--- config.mk ---
export PLATFORM = asap7
export DESIGN_NAME = apb_master_bridge
export DESIGN_NICKNAME = d
export VERILOG_FILES = /design/src/rtl/apb_pkg.sv /design/src/rtl/apb_req_hold.sv /design/src/rtl/apb_master_bridge.sv
export SDC_FILE = /design/constraint.sdc
export NUM_CORES = 1
export LEC_CHECK = 0
export BUFFER_PORTS_ARGS = -buffer_cell BUFx2_ASAP7_75t_R
export CORE_ASPECT_RATIO = 1.5
export CORE_MARGIN = 1
export CORE_UTILIZATION = 45
export CORNER = BC
export DETAILED_ROUTE_END_ITERATION = 16
export GPL_TIMING_DRIVEN = 0
export PLACE_DENSITY_LB_ADDON = 0.1
export SLEW_MARGIN = 0
export SYNTH_ARGS = -nofsm -noshare
export SYNTH_HDL_FRONTEND = slang
export SYNTH_HIERARCHICAL = 1
export SYNTH_MINIMUM_KEEP_SIZE = 0
export SYNTH_SLANG_ARGS = --single-unit
--- constraint.sdc ---
# times in ps, capacitances in fF
create_clock -name p_clk -period 260 [get_ports p_clk]
set_input_delay 13 -clock p_clk [delete_from_list [all_inputs] [get_ports p_clk]]
set_output_delay 13 -clock p_clk [all_outputs]
set_load 2 [all_outputs]
--- src/rtl/apb_pkg.sv ---
// rtl/apb_pkg.sv - state encoding and shared widths for the APB master bridge
package apb_pkg;

  localparam int APB_ADDR_W = 2;
  localparam int APB_DATA_W = 32;

  typedef enum logic [1:0] {
    IDLE   = 2'b00,
    SETUP  = 2'b01,
    ACCESS = 2'b10,
    RESP   = 2'b11
  } apb_state_t;

endpackage

--- src/rtl/apb_req_hold.sv ---
// rtl/apb_req_hold.sv - command holding register feeding the APB address/data phase
module apb_req_hold
  import apb_pkg::*;
#(
  parameter int ADDR_W = APB_ADDR_W,
  parameter int DATA_W = APB_DATA_W
) (
  input  logic              p_clk,
  input  logic              p_reset_n,
  input  logic              load,
  input  logic              in_write,
  input  logic [ADDR_W-1:0] in_addr,
  input  logic [DATA_W-1:0] in_wdata,
  output logic              hold_write,
  output logic [ADDR_W-1:0] hold_addr,
  output logic [DATA_W-1:0] hold_wdata
);

  logic              write_q, write_d;
  logic [ADDR_W-1:0] addr_q, addr_d;
  logic [DATA_W-1:0] wdata_q, wdata_d;

  always_comb begin
    write_d = write_q;
    addr_d  = addr_q;
    wdata_d = wdata_q;
    if (load) begin
      write_d = in_write;
      addr_d  = in_addr;
      wdata_d = in_wdata;
    end
  end

  always_ff @(posedge p_clk or negedge p_reset_n) begin
    if (!p_reset_n) begin
      write_q <= 1'b0;
      addr_q  <= '0;
      wdata_q <= '0;
    end else begin
      write_q <= write_d;
      addr_q  <= addr_d;
      wdata_q <= wdata_d;
    end
  end

  assign hold_write = write_q;
  assign hold_addr  = addr_q;
  assign hold_wdata = wdata_q;

endmodule

--- src/rtl/apb_master_bridge.sv ---
// rtl/apb_master_bridge.sv - single-outstanding APB master; define APB_MASTER_TIMEOUT_EN
// to abort ACCESS after TIMEOUT_CYCLES wait states.
module apb_master_bridge
  import apb_pkg::*;
#(
  parameter int ADDR_W = APB_ADDR_W,
  parameter int DATA_W = APB_DATA_W
`ifdef APB_MASTER_TIMEOUT_EN
  ,
  parameter int TIMEOUT_CYCLES = 16
`endif
) (
  input  logic              p_clk,
  input  logic              p_reset_n,
  input  logic              cmd_valid,
  output logic              cmd_ready,
  input  logic              cmd_write,
  input  logic [ADDR_W-1:0] cmd_addr,
  input  logic [DATA_W-1:0] cmd_wdata,
  output logic              rsp_valid,
  input  logic              rsp_ready,
  output logic [DATA_W-1:0] rsp_rdata,
  output logic              rsp_err,
  output logic              rsp_timeout,
  output logic              p_sel,
  output logic              p_enable,
  output logic              p_write,
  output logic [ADDR_W-1:0] p_addr,
  output logic [DATA_W-1:0] p_w_data,
  input  logic              p_ready,
  input  logic              p_slv_err,
  input  logic [DATA_W-1:0] p_r_data
);

  apb_state_t        state_q, state_d;
  logic              cmd_ready_q, cmd_ready_d;
  logic              p_sel_q, p_sel_d;
  logic              p_enable_q, p_enable_d;
  logic              rsp_valid_q, rsp_valid_d;
  logic [DATA_W-1:0] rsp_rdata_q, rsp_rdata_d;
  logic              rsp_err_q, rsp_err_d;
  logic              rsp_timeout_q, rsp_timeout_d;
  logic              load;
  logic              hold_write;
  logic              timed_out;

  // cmd_ready_q is only high in IDLE, so it doubles as the accept qualifier.
  assign load = cmd_valid & cmd_ready_q;

  apb_req_hold #(.ADDR_W(ADDR_W), .DATA_W(DATA_W)) u_hold (
    .p_clk      (p_clk),
    .p_reset_n  (p_reset_n),
    .load       (load),
    .in_write   (cmd_write),
    .in_addr    (cmd_addr),
    .in_wdata   (cmd_wdata),
    .hold_write (hold_write),
    .hold_addr  (p_addr),
    .hold_wdata (p_w_data)
  );

`ifdef APB_MASTER_TIMEOUT_EN
  localparam int CNT_W = $clog2(TIMEOUT_CYCLES + 1);
  logic [CNT_W-1:0] cnt_q, cnt_d;

  always_comb begin
    cnt_d = cnt_q;
    if (state_q == SETUP) begin
      cnt_d = '0;
    end else if (state_q == ACCESS && !p_ready) begin
      cnt_d = cnt_q + 1'b1;
    end
  end

  assign timed_out = (state_q == ACCESS) && !p_ready && (cnt_d == CNT_W'(TIMEOUT_CYCLES));

  always_ff @(posedge p_clk or negedge p_reset_n) begin
    if (!p_reset_n) cnt_q <= '0;
    else            cnt_q <= cnt_d;
  end
`else
  assign timed_out = 1'b0;
`endif

  always_comb begin
    state_d       = state_q;
    rsp_rdata_d   = rsp_rdata_q;
    rsp_err_d     = rsp_err_q;
    rsp_timeout_d = rsp_timeout_q;
    case (state_q)
      IDLE:   if (load) state_d = SETUP;
      SETUP:  state_d = ACCESS;
      ACCESS: begin
        if (p_ready) begin
          state_d       = RESP;
          rsp_rdata_d   = hold_write ? '0 : p_r_data;
          rsp_err_d     = p_slv_err;
          rsp_timeout_d = 1'b0;
        end else if (timed_out) begin
          state_d       = RESP;
          rsp_rdata_d   = '0;
          rsp_err_d     = 1'b1;
          rsp_timeout_d = 1'b1;
        end
      end
      RESP:    if (rsp_ready) state_d = IDLE;
      default: state_d = IDLE;
    endcase
    // Outputs are registered from the next state so they line up with state_q.
    cmd_ready_d = (state_d == IDLE);
    p_sel_d     = (state_d == SETUP) || (state_d == ACCESS);
    p_enable_d  = (state_d == ACCESS);
    rsp_valid_d = (state_d == RESP);
  end

  always_ff @(posedge p_clk or negedge p_reset_n) begin
    if (!p_reset_n) begin
      state_q       <= IDLE;
      cmd_ready_q   <= 1'b0;
      p_sel_q       <= 1'b0;
      p_enable_q    <= 1'b0;
      rsp_valid_q   <= 1'b0;
      rsp_rdata_q   <= '0;
      rsp_err_q     <= 1'b0;
      rsp_timeout_q <= 1'b0;
    end else begin
      state_q       <= state_d;
      cmd_ready_q   <= cmd_ready_d;
      p_sel_q       <= p_sel_d;
      p_enable_q    <= p_enable_d;
      rsp_valid_q   <= rsp_valid_d;
      rsp_rdata_q   <= rsp_rdata_d;
      rsp_err_q     <= rsp_err_d;
      rsp_timeout_q <= rsp_timeout_d;
    end
  end

  assign cmd_ready   = cmd_ready_q;
  assign p_sel       = p_sel_q;
  assign p_enable    = p_enable_q;
  assign p_write     = hold_write;
  assign rsp_valid   = rsp_valid_q;
  assign rsp_rdata   = rsp_rdata_q;
  assign rsp_err     = rsp_err_q;
  assign rsp_timeout = rsp_timeout_q;

endmodule

-- Yosys cells after proc, flatten, opt, wreduce, memory -nomap -nowiden
Index checks and enable logic that the tools add are counted.
- flip-flop bits (word level): 75
- input bits: 73
- logic and storage cells: 30
- equality and inequality tests: 6
- muxes and demuxes: 8
- bitwise logic cells: 1
- reduce and logical (&&, ||, !) cells: 4
- operator list (cell ; number):
    2-to-1 mux 32 bit ; 2
    == test 2 bit (second input constant) ; 4
    case mux 2 bit (4 select lines) ; 1
    2-to-1 mux 2 bit ; 3
    == test 2 x 1 -> 1 bit (second input constant) ; 2
    logical NOT 2 bit ; 2
    2-to-1 mux 1 bit ; 2
    AND reduction 2 bit ; 1
    bitwise AND 1 bit ; 1
    logical OR 1 bit ; 1

-- Depth between registers and ports, before layout
Gate-level depths: netlist (run 1).
- word-level depth: 5
- mapped depth: 6
- depth with buffers taken out: 4

-- Modules after synthesis
The synthesis (run 1) kept the hierarchy.
- modules (own cells, without submodules) (module ; times used ; cells an instance ; area an instance (µm²)):
    apb_master_bridge ; 1 ; 179 ; 26.827
    apb_req_hold ; 1 ; 149 ; 21.914

-- Worst setup path after synthesis (run 1)
No wires, ideal clock.
- path kind: register to register
- start point: reg u_hold.write_q (netlist: u_hold/hold_write)
- end point: reg rsp_rdata_q[12] (netlist: rsp_rdata[12])
- setup time: 14.6 ps
- arrival: 134.9 ps
- required time: 245.4 ps
- slack: 110.4 ps
- stages on the path, launching flop included: 6
- cell sequence: DFFASRHQNx1 INVx1 INVx1 BUFx2 AND5x1 AO21x2
- cells in the longest elaborated chain, start to end: 2
- RTL lines (what ; RTL line ; text):
    start: declaration ; apb_req_hold.sv:19 ; logic write_q, write_d;
    start signal: assignment ; apb_req_hold.sv:40 ; write_q <= write_d;
    2-to-1 mux 32 bit ; apb_master_bridge.sv:96 ; rsp_rdata_d = hold_write ? '0 : p_r_data;
    2-to-1 mux 32 bit ; apb_master_bridge.sv:94 ; if (p_ready) begin
    end signal: assignment ; apb_master_bridge.sv:132 ; rsp_rdata_q <= rsp_rdata_d;
    end: declaration ; apb_master_bridge.sv:40 ; logic [DATA_W-1:0] rsp_rdata_q, rsp_rdata_d;
No other way between the ends. The select of a mux whose other input is x is not followed.
A chain may end at the register's enable or synchronous reset.

-- Worst setup path in the final report (run 1)
- start point: reg cmd_ready_q (netlist: cmd_ready)
- end point: reg u_hold.wdata_q[18] (netlist: u_hold/hold_wdata[18])
- cells in the longest elaborated chain, start to end: 1
- RTL lines (what ; RTL line ; text):
    start: declaration ; apb_master_bridge.sv:36 ; logic cmd_ready_q, cmd_ready_d;
    start signal: assignment ; apb_master_bridge.sv:128 ; cmd_ready_q <= cmd_ready_d;
    bitwise AND 1 bit ; apb_master_bridge.sv:48 ; assign load = cmd_valid & cmd_ready_q;
    named net load ; apb_master_bridge.sv:43 ; logic load;
    end signal: assignment ; apb_req_hold.sv:42 ; wdata_q <= wdata_d;
    end: declaration ; apb_req_hold.sv:21 ; logic [DATA_W-1:0] wdata_q, wdata_d;
The timed path passes the listed nets, and every way through them passes these cells.

==> results.cfg, run 1 <==
[run_status]
status = finished clean

[setup_path]
cp.required_ps = 293
critical-path-top-delay-family = buffers and inverters
cp-end-kind = register
cp_slowest_cell = DFFASRHQNx1
critPathBufInv = 4
path_max_fanout = 10
cp-startpoint = cmd_ready
startpoint_type = register
slowest_delay_ps = 40
r2r-start = cmd_ready
worstSetupPathType = reg2reg
cpMostUsedCell = BUFx2
path_cells = INVx1, AND2x2, BUFx6f, BUFx2, AO21x1, BUFx2
cp_data_arrival_time_ps = 192

[timing]
final.min_clock_period_ps = 159
rsz0062_at_grt = no
fmax_mhz = 6280
worstMarginPinSlew_ps = 251
drv_slew = 0
slew_headroom_pct = 21.5
hold_viol = 0
timing.final.crit_share_pct = 61.2
setup-violations-final = 0
setup_tns_ps = 0
clock_skew_ps = 3.96

[layout]
n_antenna_cell = 0
nFillCells = 532
drive_above_1_share_pct = 50.4
finalNetCount = 746
synthToLayoutAreaGrowth_pct = 54.8

[clocking]
cts_root_buf = BUFx4
worstSkewPairLatency_ps = 47
cts_resized = 0
numCtsBuffers = 9
h-tree-depth = 3
clock-sinks = 74
cts_max_path_buffers = 2
path_clk_slew_ps = 18
cts_tree = done

[grt]
grt-ovfl-total = 0
grt_pass1_wl_mm = 1.99
track_usage_pct = 10.0
grt_pass1_vias = 4371
grt_max_degree = 75

[synth]
synth_area_um2 = 48.7
ys_seq_elements = 74
async_flop_share_pct = 100
synth.distinct_cells = 21
synth_flop_cell = DFFASRHQNx1
yosys-top-cells-area = DFFASRHQNx1 58%, AND5x1 7.7%, AO21x1 7.2%
ys_warn_count = 33
synth_area_per_cell_um2 = 0.149
netlist_instances = 328
synth_common_cells = 74 x DFFASRHQNx1, 74 x INVx1, 40 x AO21x1
synth_area_leader_cell = DFFASRHQNx1
seq_area_frac_synth_pct = 57.6
yosysTopAreaCellShare_pct = 57.6

[hold_path]
hold_class = in2reg
min_from = cmd_wdata[4]

[route]
dr_wl_m4_um = 134
wire_per_inst_um = 1.61
first_pass_iters = 3
final_antenna_net_count = 0
wl_m3_um = 633
drc = 0
via_per_inst = 5.63
finalWirelength_mm = 1.24
drt-m2-wl_um = 398
drtIter0Drc = 89
routed-via-count = 4327

[die]
die_w_um = 10.5
die_area_um2 = 155
fp.dieH_um = 14.7
std_cell_rows = 46
ios = 146
start_util_pct = 46.6
fp.coreArea_um2 = 105

[power]
internal_power_mw = 1.49
p_switching_mw = 0.833
power_frac_comb_pct = 50.8
power_mw = 2.32
ir_drop_mv = 7.72
p_sw_share_pct = 35.9
seqPwrFrac_pct = 36.0
p_leak_nw = 34.0
p_per_area_nw_per_um2 = 30700
clockPowerShare_pct = 13.1

[place]
port_buffers = 144
gp_congestion = 0.551
dpl.hpwl_um = 843

[job]
cap_violations = 0
-- worst reg2reg max path: cells and delay by family (launching register included) --
| kind | cells | stage delay (ps) |
|---|---|---|
| AO/OA/AOI/OAI | 1 | 17 |
| buffers and inverters | 4 | 66 |
| flip-flops | 1 | 40 |
| AND/OR/NAND/NOR | 1 | 21 |
-- placed cells by master (no fill, tap or decap) --
cell type      n
OA21x2         3
OAI22x1        1
BUFx2        277
NOR2x1        35
BUFx12         2
INVx2          1
TIELOx1        1
AO32x1         1
DFFASRHQNx1   74
AO21x2        30
AND5x1        32
BUFx6f         9
AO21x1        40
OR3x2          1
INVx4          1
TIEHIx1       74
BUFx3          4
NAND2x1        2
INVx1         74
BUFx4          9
BUFx8          1
AND2x2         2
AND4x1         1
INVx3          1
AND3x1         1
-- metal layers --
layer  global-route usage [%]  part of all wire, %
M3                       21.4                   51
M6                          0                    0
M2                       19.7                   32
M4                       3.85                   11
M5                       3.99                  5.7
M7                          0                    0
-- stage by stage --
step / hold WS, ps / instances / cell area, um^2 / util (%) / worst slack [ps]
5_1_grt: 0.0659 / 769 / 75.5 / 72.1 / 94.2
3_5_place_dp: 27.0 / 636 / 65.1 / 62.2 / 104
2_1_floorplan: -3.90 / 400 / 51.9 / - / 110
3_3_place_gp: 27.0 / 636 / 65.1 / 62.2 / 104
6_report: 2.48 / 769 / 75.5 / 72.1 / 101
4_1_cts: 0.0561 / 764 / 75.1 / 71.8 / 101
-- cells by family (layout without fill, tap and decap cells) --
logic type	after synthesis	in the layout	share of synthesized area, %
compound gates	75	75	14.6
simple gates	74	74	15.3
buf+inv	102	379	12.3
other cells	3	75	0.269
flops	74	74	57.6
-- path summary, 6_finish.rpt --
path                                    endpoint  slack, ps  cells after the start
max                        u_hold/hold_wdata[18]        101                      6
min                         u_hold/hold_wdata[4]          2                      4
max reg2reg                u_hold/hold_wdata[18]        101                      6
min reg2reg                        rsp_rdata[19]         49                      2
max in group asynchronous           rsp_rdata[2]        197                      1
min in group asynchronous  u_hold/hold_wdata[18]         12                      1
-- sequential cells by signal, indices dropped and copies added (netlist names) --
| name | count |
|---|---|
| cmd_ready | 1 |
| p_enable | 1 |
| p_sel | 1 |
| rsp_err | 1 |
| rsp_rdata | 32 |
| rsp_valid | 1 |
| state_q | 2 |
| u_hold/hold_addr | 2 |
| u_hold/hold_wdata | 32 |
| u_hold/hold_write | 1 |
-- layout make-up --
class,instances,area (um^2),area share (%)
flip-flops and latches,74,28.1,37.2
inverters,76,3.38,4.48
clock inverters,1,0.0729,0.0966
plain buffers,26,2.61,3.46
well taps,92,2.68,3.56
tie cells,75,3.28,4.35
clock buffers,14,1.71,2.26
multi-input cells,149,14.6,19.3
repair buffers,262,19.1,25.3
-- what timing repair did --
item                                    4_1_cts  5_1_grt
setup buffers                                 0        0
endpoints found under the hold margin        73        5
hold buffers                                113        5
endpoints found under the setup margin        0        0
-- power by group through the flow --
stage / Clock (mW) / Sequential [mW] / Combinational, mW
3_5_place_dp: 0 / 0.846 / 1.11
4_1_cts: 0.310 / 0.834 / 1.18
6_report: 0.304 / 0.835 / 1.18
2_1_floorplan: 0 / 0.833 / 0.775
3_3_place_gp: 0 / 0.842 / 1.10
5_1_grt: 0.322 / 0.846 / 1.23
No activity file was read; power rests on OpenSTA's default activity.
==> run 2: changes to the inputs <==
- clock period: 260 -> 160 ps (I/O delays scaled with it)
==> run 2 against run 1 <==
Against the previous run:
- cell area rose by 4.8%
- via count up 5.5%
- non-clock buffer count up 48
- critical path depth unchanged
- global-route usage is essentially flat
==> results.cfg, run 2 (synthesis results as in run 1) <==
[run_status]
status = finished clean

[job]
cap_violations = 0

[route]
via_per_inst = 5.59
wl_m3_um = 659
drt-m2-wl_um = 411
highest_layer = M5
first_pass_iters = 3
dr_wl_m4_um = 131
final_antenna_net_count = 0
drtIter0Drc = 47
routed-via-count = 4565
finalWirelength_mm = 1.28
drc = 0
wire_per_inst_um = 1.57

[clocking]
worstSkewPairLatency_ps = 46
path_clk_slew_ps = 18
cts_root_buf = BUFx4
cts_tree = done
clock-sinks = 74
cts_setup_buffers = 0
h-tree-depth = 3
numCtsBuffers = 9
cts_max_path_buffers = 2

[place]
port_buffers = 144
gp_congestion = 0.551
dpl.hpwl_um = 843
dpl-instance-area_um2 = 65.1

[die]
fp.dieH_um = 14.7
die_w_um = 10.5
ios = 146
fp.coreArea_um2 = 105
start_util_pct = 46.6
die_area_um2 = 155
std_cell_rows = 46

[setup_path]
cp_data_arrival_time_ps = 188
r2r_cells = 6
startpoint_type = register
cp-startpoint = cmd_ready
timing.rr.end = u_hold/hold_wdata[13]
r2r-start = cmd_ready
worstSetupPathType = reg2reg
path_max_fanout = 10
crit_end = u_hold/hold_wdata[13]
cp-end-kind = register
cp.required_ps = 193
reg2reg_setup_slack_ps = 5

[power]
power_frac_comb_pct = 53.1
seqPwrFrac_pct = 34.3
p_leak_nw = 36.3
ir_drop_mv = 13.4
internal_power_mw = 2.56
p_switching_mw = 1.41
p_per_area_nw_per_um2 = 50100
clockPowerShare_pct = 12.6
p_sw_share_pct = 35.5

[timing]
hold_viol = 0
drv_slew = 0
rsz0062_at_grt = no
fmax_mhz = 6460
timing.final.crit_share_pct = 96.8
slew_headroom_pct = 22.9
worstMarginPinSlew_ps = 247
setup-violations-final = 0
final.min_clock_period_ps = 155
clock_skew_ps = 3.09
setup_tns_ps = 0

[layout]
final_core_util_pct = 75.6
finalNetCount = 794
nFillCells = 504
synthToLayoutAreaGrowth_pct = 62.2
drive_above_1_share_pct = 53.8
layout_commonest_cell = BUFx2
register_area_um2 = 28.1
stdcell_area_um2 = 79.1
multi_input_area_um2 = 14.6
mostFrequentLayoutCells = 321 x BUFx2, 74 x DFFASRHQNx1, 74 x TIEHIx1
n_antenna_cell = 0

[grt]
track_usage_pct = 9.99
grt_pass1_wl_mm = 1.99
grt_max_degree = 75
grt-ovfl-total = 0
grt_pass1_vias = 4476

[hold_path]
hold_class = in2reg
-- run 2: power by group through the flow --
stage	logic, mW	registers, mW	clock network (mW)
5_1_grt	2.20	1.38	0.523
3_5_place_dp	1.81	1.37	0
3_3_place_gp	1.79	1.37	0
4_1_cts	2.07	1.36	0.504
6_report	2.11	1.36	0.498
2_1_floorplan	1.26	1.35	0
-- run 2: metal layers --
| layer | GRT usage [%] | vias to the layer above |
|---|---|---|
| M5 | 4.53 | 0 |
| M4 | 4.14 | 83 |
| M7 | 0 | - |
| M2 | 19.2 | 2409 |
| M1 | - | 1770 |
| M3 | 21.0 | 303 |
| M6 | 0 | 0 |
-- run 2: stage by stage --
step | setup WS [ps] | std cells | total power [mW] | hold WS (ps)
2_1_floorplan | 10.4 | 400 | 2.61 | -8.90
3_3_place_gp | 4.08 | 636 | 3.16 | 22.0
3_5_place_dp | 3.77 | 636 | 3.18 | 22.0
4_1_cts | 1.05 | 782 | 3.93 | -11.8
5_1_grt | 2.11 | 817 | 4.10 | -0.0533
6_report | 5.11 | 817 | 3.96 | 0.959
-- run 2: worst min path at each step --
stage,depth (start not counted),startpoint,slack (ps),end
2_1_floorplan,0,p_reset_n,-9,cmd_ready
3_3_place_gp,2,cmd_wdata[23],22,u_hold/hold_wdata[23]
3_5_place_dp,2,cmd_wdata[18],22,u_hold/hold_wdata[18]
4_1_cts,3,p_r_data[13],-12,rsp_rdata[13]
5_1_grt,4,p_r_data[9],-0.05,rsp_rdata[9]
6_report,4,p_r_data[9],1,rsp_rdata[9]
-- run 2: critical path, cell delays in order, from the launching register on --
cell and delay, ps:
DFFASRHQNx1 40, INVx1 11, AND2x4 18, BUFx6f 16
BUFx2 23, AO21x1 16, BUFx2 13
-- run 2: what timing repair did --
action | in CTS | in global routing
endpoints found under the setup margin | 0 | 55
gates resized for setup | 0 | 6
hold buffers | 131 | 35
endpoints found under the hold margin | 74 | 24
-- run 2: cell type report --
class | instances | share of cell area, %
repair buffers | 310 | 28.6
multi-input cells | 149 | 18.5
clock inverters | 1 | 0.0922
tie cells | 75 | 4.15
flip-flops and latches | 74 | 35.5
well taps | 92 | 3.39
plain buffers | 26 | 3.37
clock buffers | 14 | 2.16
inverters | 76 | 4.30
==> run 3: changes to the inputs <==
- MAX_ROUTING_LAYER: not set -> M5
==> run 3 against run 2 <==
Against the previous run:
- utilization up 0.070 points
- largest power group unchanged
- combinational power hardly changed
- register-to-register slack barely moved
- maximum frequency grew 0.32%
- sequential power about the same
- via count increased by 0.35%
- wire length down 0.16%
- sequential share of layout area about the same
- clock power about the same
- die area stayed put
- power is essentially flat
==> results.cfg, run 3 (synthesis results as in run 1) <==
[timing]
hold_slack_ps = 1.31
rsz0062_at_grt = no
slew_headroom_pct = 19.9
clock_skew_ps = 2.91
timing.final.crit_share_pct = 96.5
worstMarginPinSlew_ps = 256
hold_viol = 0
fmax_mhz = 6480
setup_tns_ps = 0
drv_slew = 0
setup-violations-final = 0
final.min_clock_period_ps = 154

[route]
first_pass_iters = 3
final_antenna_net_count = 0
routed-via-count = 4581
drc = 0
drtIter0Drc = 60
via_per_inst = 5.60
finalWirelength_mm = 1.28
wire_per_inst_um = 1.56

[clocking]
path_clk_slew_ps = 18
h-tree-depth = 3
numCtsBuffers = 9
cts_setup_buffers = 0
worstSkewPairLatency_ps = 46
cts_tree = done
clock-sinks = 74
cts_max_path_buffers = 2
cts_root_buf = BUFx4

[grt]
grt_max_degree = 75
grt_pass1_wl_mm = 2.00
grt_pass1_vias = 4431
grt-ovfl-total = 0
track_usage_pct = 13.0

[power]
ir_drop_mv = 13.4
p_per_area_nw_per_um2 = 50100
p_leak_nw = 36.3

[setup_path]
worstSetupPathType = reg2reg
path_max_fanout = 10
cpMostUsedCell = BUFx2
slowest_delay_ps = 40
cp.required_ps = 193
path_cells = INVx1, AND2x4, BUFx6f, BUFx2, AO21x1, BUFx2
cp_data_arrival_time_ps = 187
cp-end-kind = register
startpoint_type = register
cp_slowest_cell = DFFASRHQNx1

[layout]
layout_commonest_cell = BUFx2
finalNetCount = 795
nFillCells = 504
n_antenna_cell = 0
mostFrequentLayoutCells = 322 x BUFx2, 74 x DFFASRHQNx1, 74 x TIEHIx1
synthToLayoutAreaGrowth_pct = 62.4
drive_above_1_share_pct = 53.9
finalNonFillerCells = 818

[die]
ios = 146
std_cell_rows = 46
start_util_pct = 46.6
die_area_um2 = 155
fp.coreArea_um2 = 105
fp.dieH_um = 14.7
die_w_um = 10.5

[hold_path]
hold_class = in2reg

[place]
dpl.hpwl_um = 843
gp_congestion = 0.589
dp_cells = 636
port_buffers = 144

[run_status]
status = finished clean

[job]
cap_violations = 0
run 3: cell count changes in the layout (fill, tap and decap cells not counted):
cell	change
BUFx2	+1
run 3: metrics by stage:
stage / util, % / instance area, um^2 / worst slack [ps] / total power, mW
floorplan: - / 51.9 / 10.4 / 2.61
global placement: 62.2 / 65.1 / 4.05 / 3.16
detailed placement: 62.2 / 65.1 / 3.74 / 3.18
CTS: 73.0 / 76.4 / 1.01 / 3.93
global route: 75.7 / 79.2 / 2.10 / 4.10
finish: 75.7 / 79.2 / 5.60 / 3.96
run 3: per-layer routing:
metal	up-vias	wire [um]	track usage [%]	share of wire (%)
M4	86	117	3.59	9.2
M5	0	86	4.75	6.7
M1	1772	-	-	-
M3	289	648	20.9	51
M7	-	0	-	0
M6	0	0	-	0
M2	2434	424	19.7	33
run 3: where the power goes:
| part | total, mW | switching [mW] | internal, mW |
|---|---|---|---|
| clock network | 0.498 | 0.234 | 0.265 |
| logic | 2.10 | 0.991 | 1.11 |
| registers | 1.36 | 0.180 | 1.18 |
| total | 3.96 | 1.41 | 2.56 |
run 3: cell type report:
type | count | area (um^2) | area share, %
multi-input combinational | 149 | 14.6 | 18.5
buffer | 26 | 2.67 | 3.37
clock inverter | 1 | 0.0729 | 0.0921
clock buffer | 14 | 1.71 | 2.16
timing repair buffer | 311 | 22.7 | 28.6
sequential | 74 | 28.1 | 35.4
tap | 92 | 2.68 | 3.39
inverter | 76 | 3.40 | 4.29
tie | 75 | 3.28 | 4.14
run 3: critical path, delay by kind of cell (launching register included):
kind | cells | cell delay, ps
and+or+nand+nor | 1 | 18
DFF | 1 | 40
buffers and inverters | 4 | 64
AOI/OAI and AO/OA | 1 | 16
run 3: path summary, 6_finish.rpt:
kind / startpoint / to / slack [ps] / cells after the start
min in group asynchronous: p_reset_n / u_hold/hold_wdata[18] / 5 / 1
min: p_r_data[11] / rsp_rdata[11] / 1 / 4
min reg2reg: rsp_rdata[17] / rsp_rdata[17] / 49 / 2
max in group asynchronous: p_reset_n / u_hold/hold_write / 99 / 1
max reg2reg: cmd_ready / u_hold/hold_wdata[13] / 6 / 6
max: cmd_ready / u_hold/hold_wdata[13] / 6 / 6
run 3: what timing repair did:
| item | in CTS | in global routing |
|---|---|---|
| resized for setup | 0 | 6 |
| hold buffers | 131 | 36 |
| setup endpoints to repair | 0 | 56 |
| endpoints found under the hold margin | 74 | 24 |
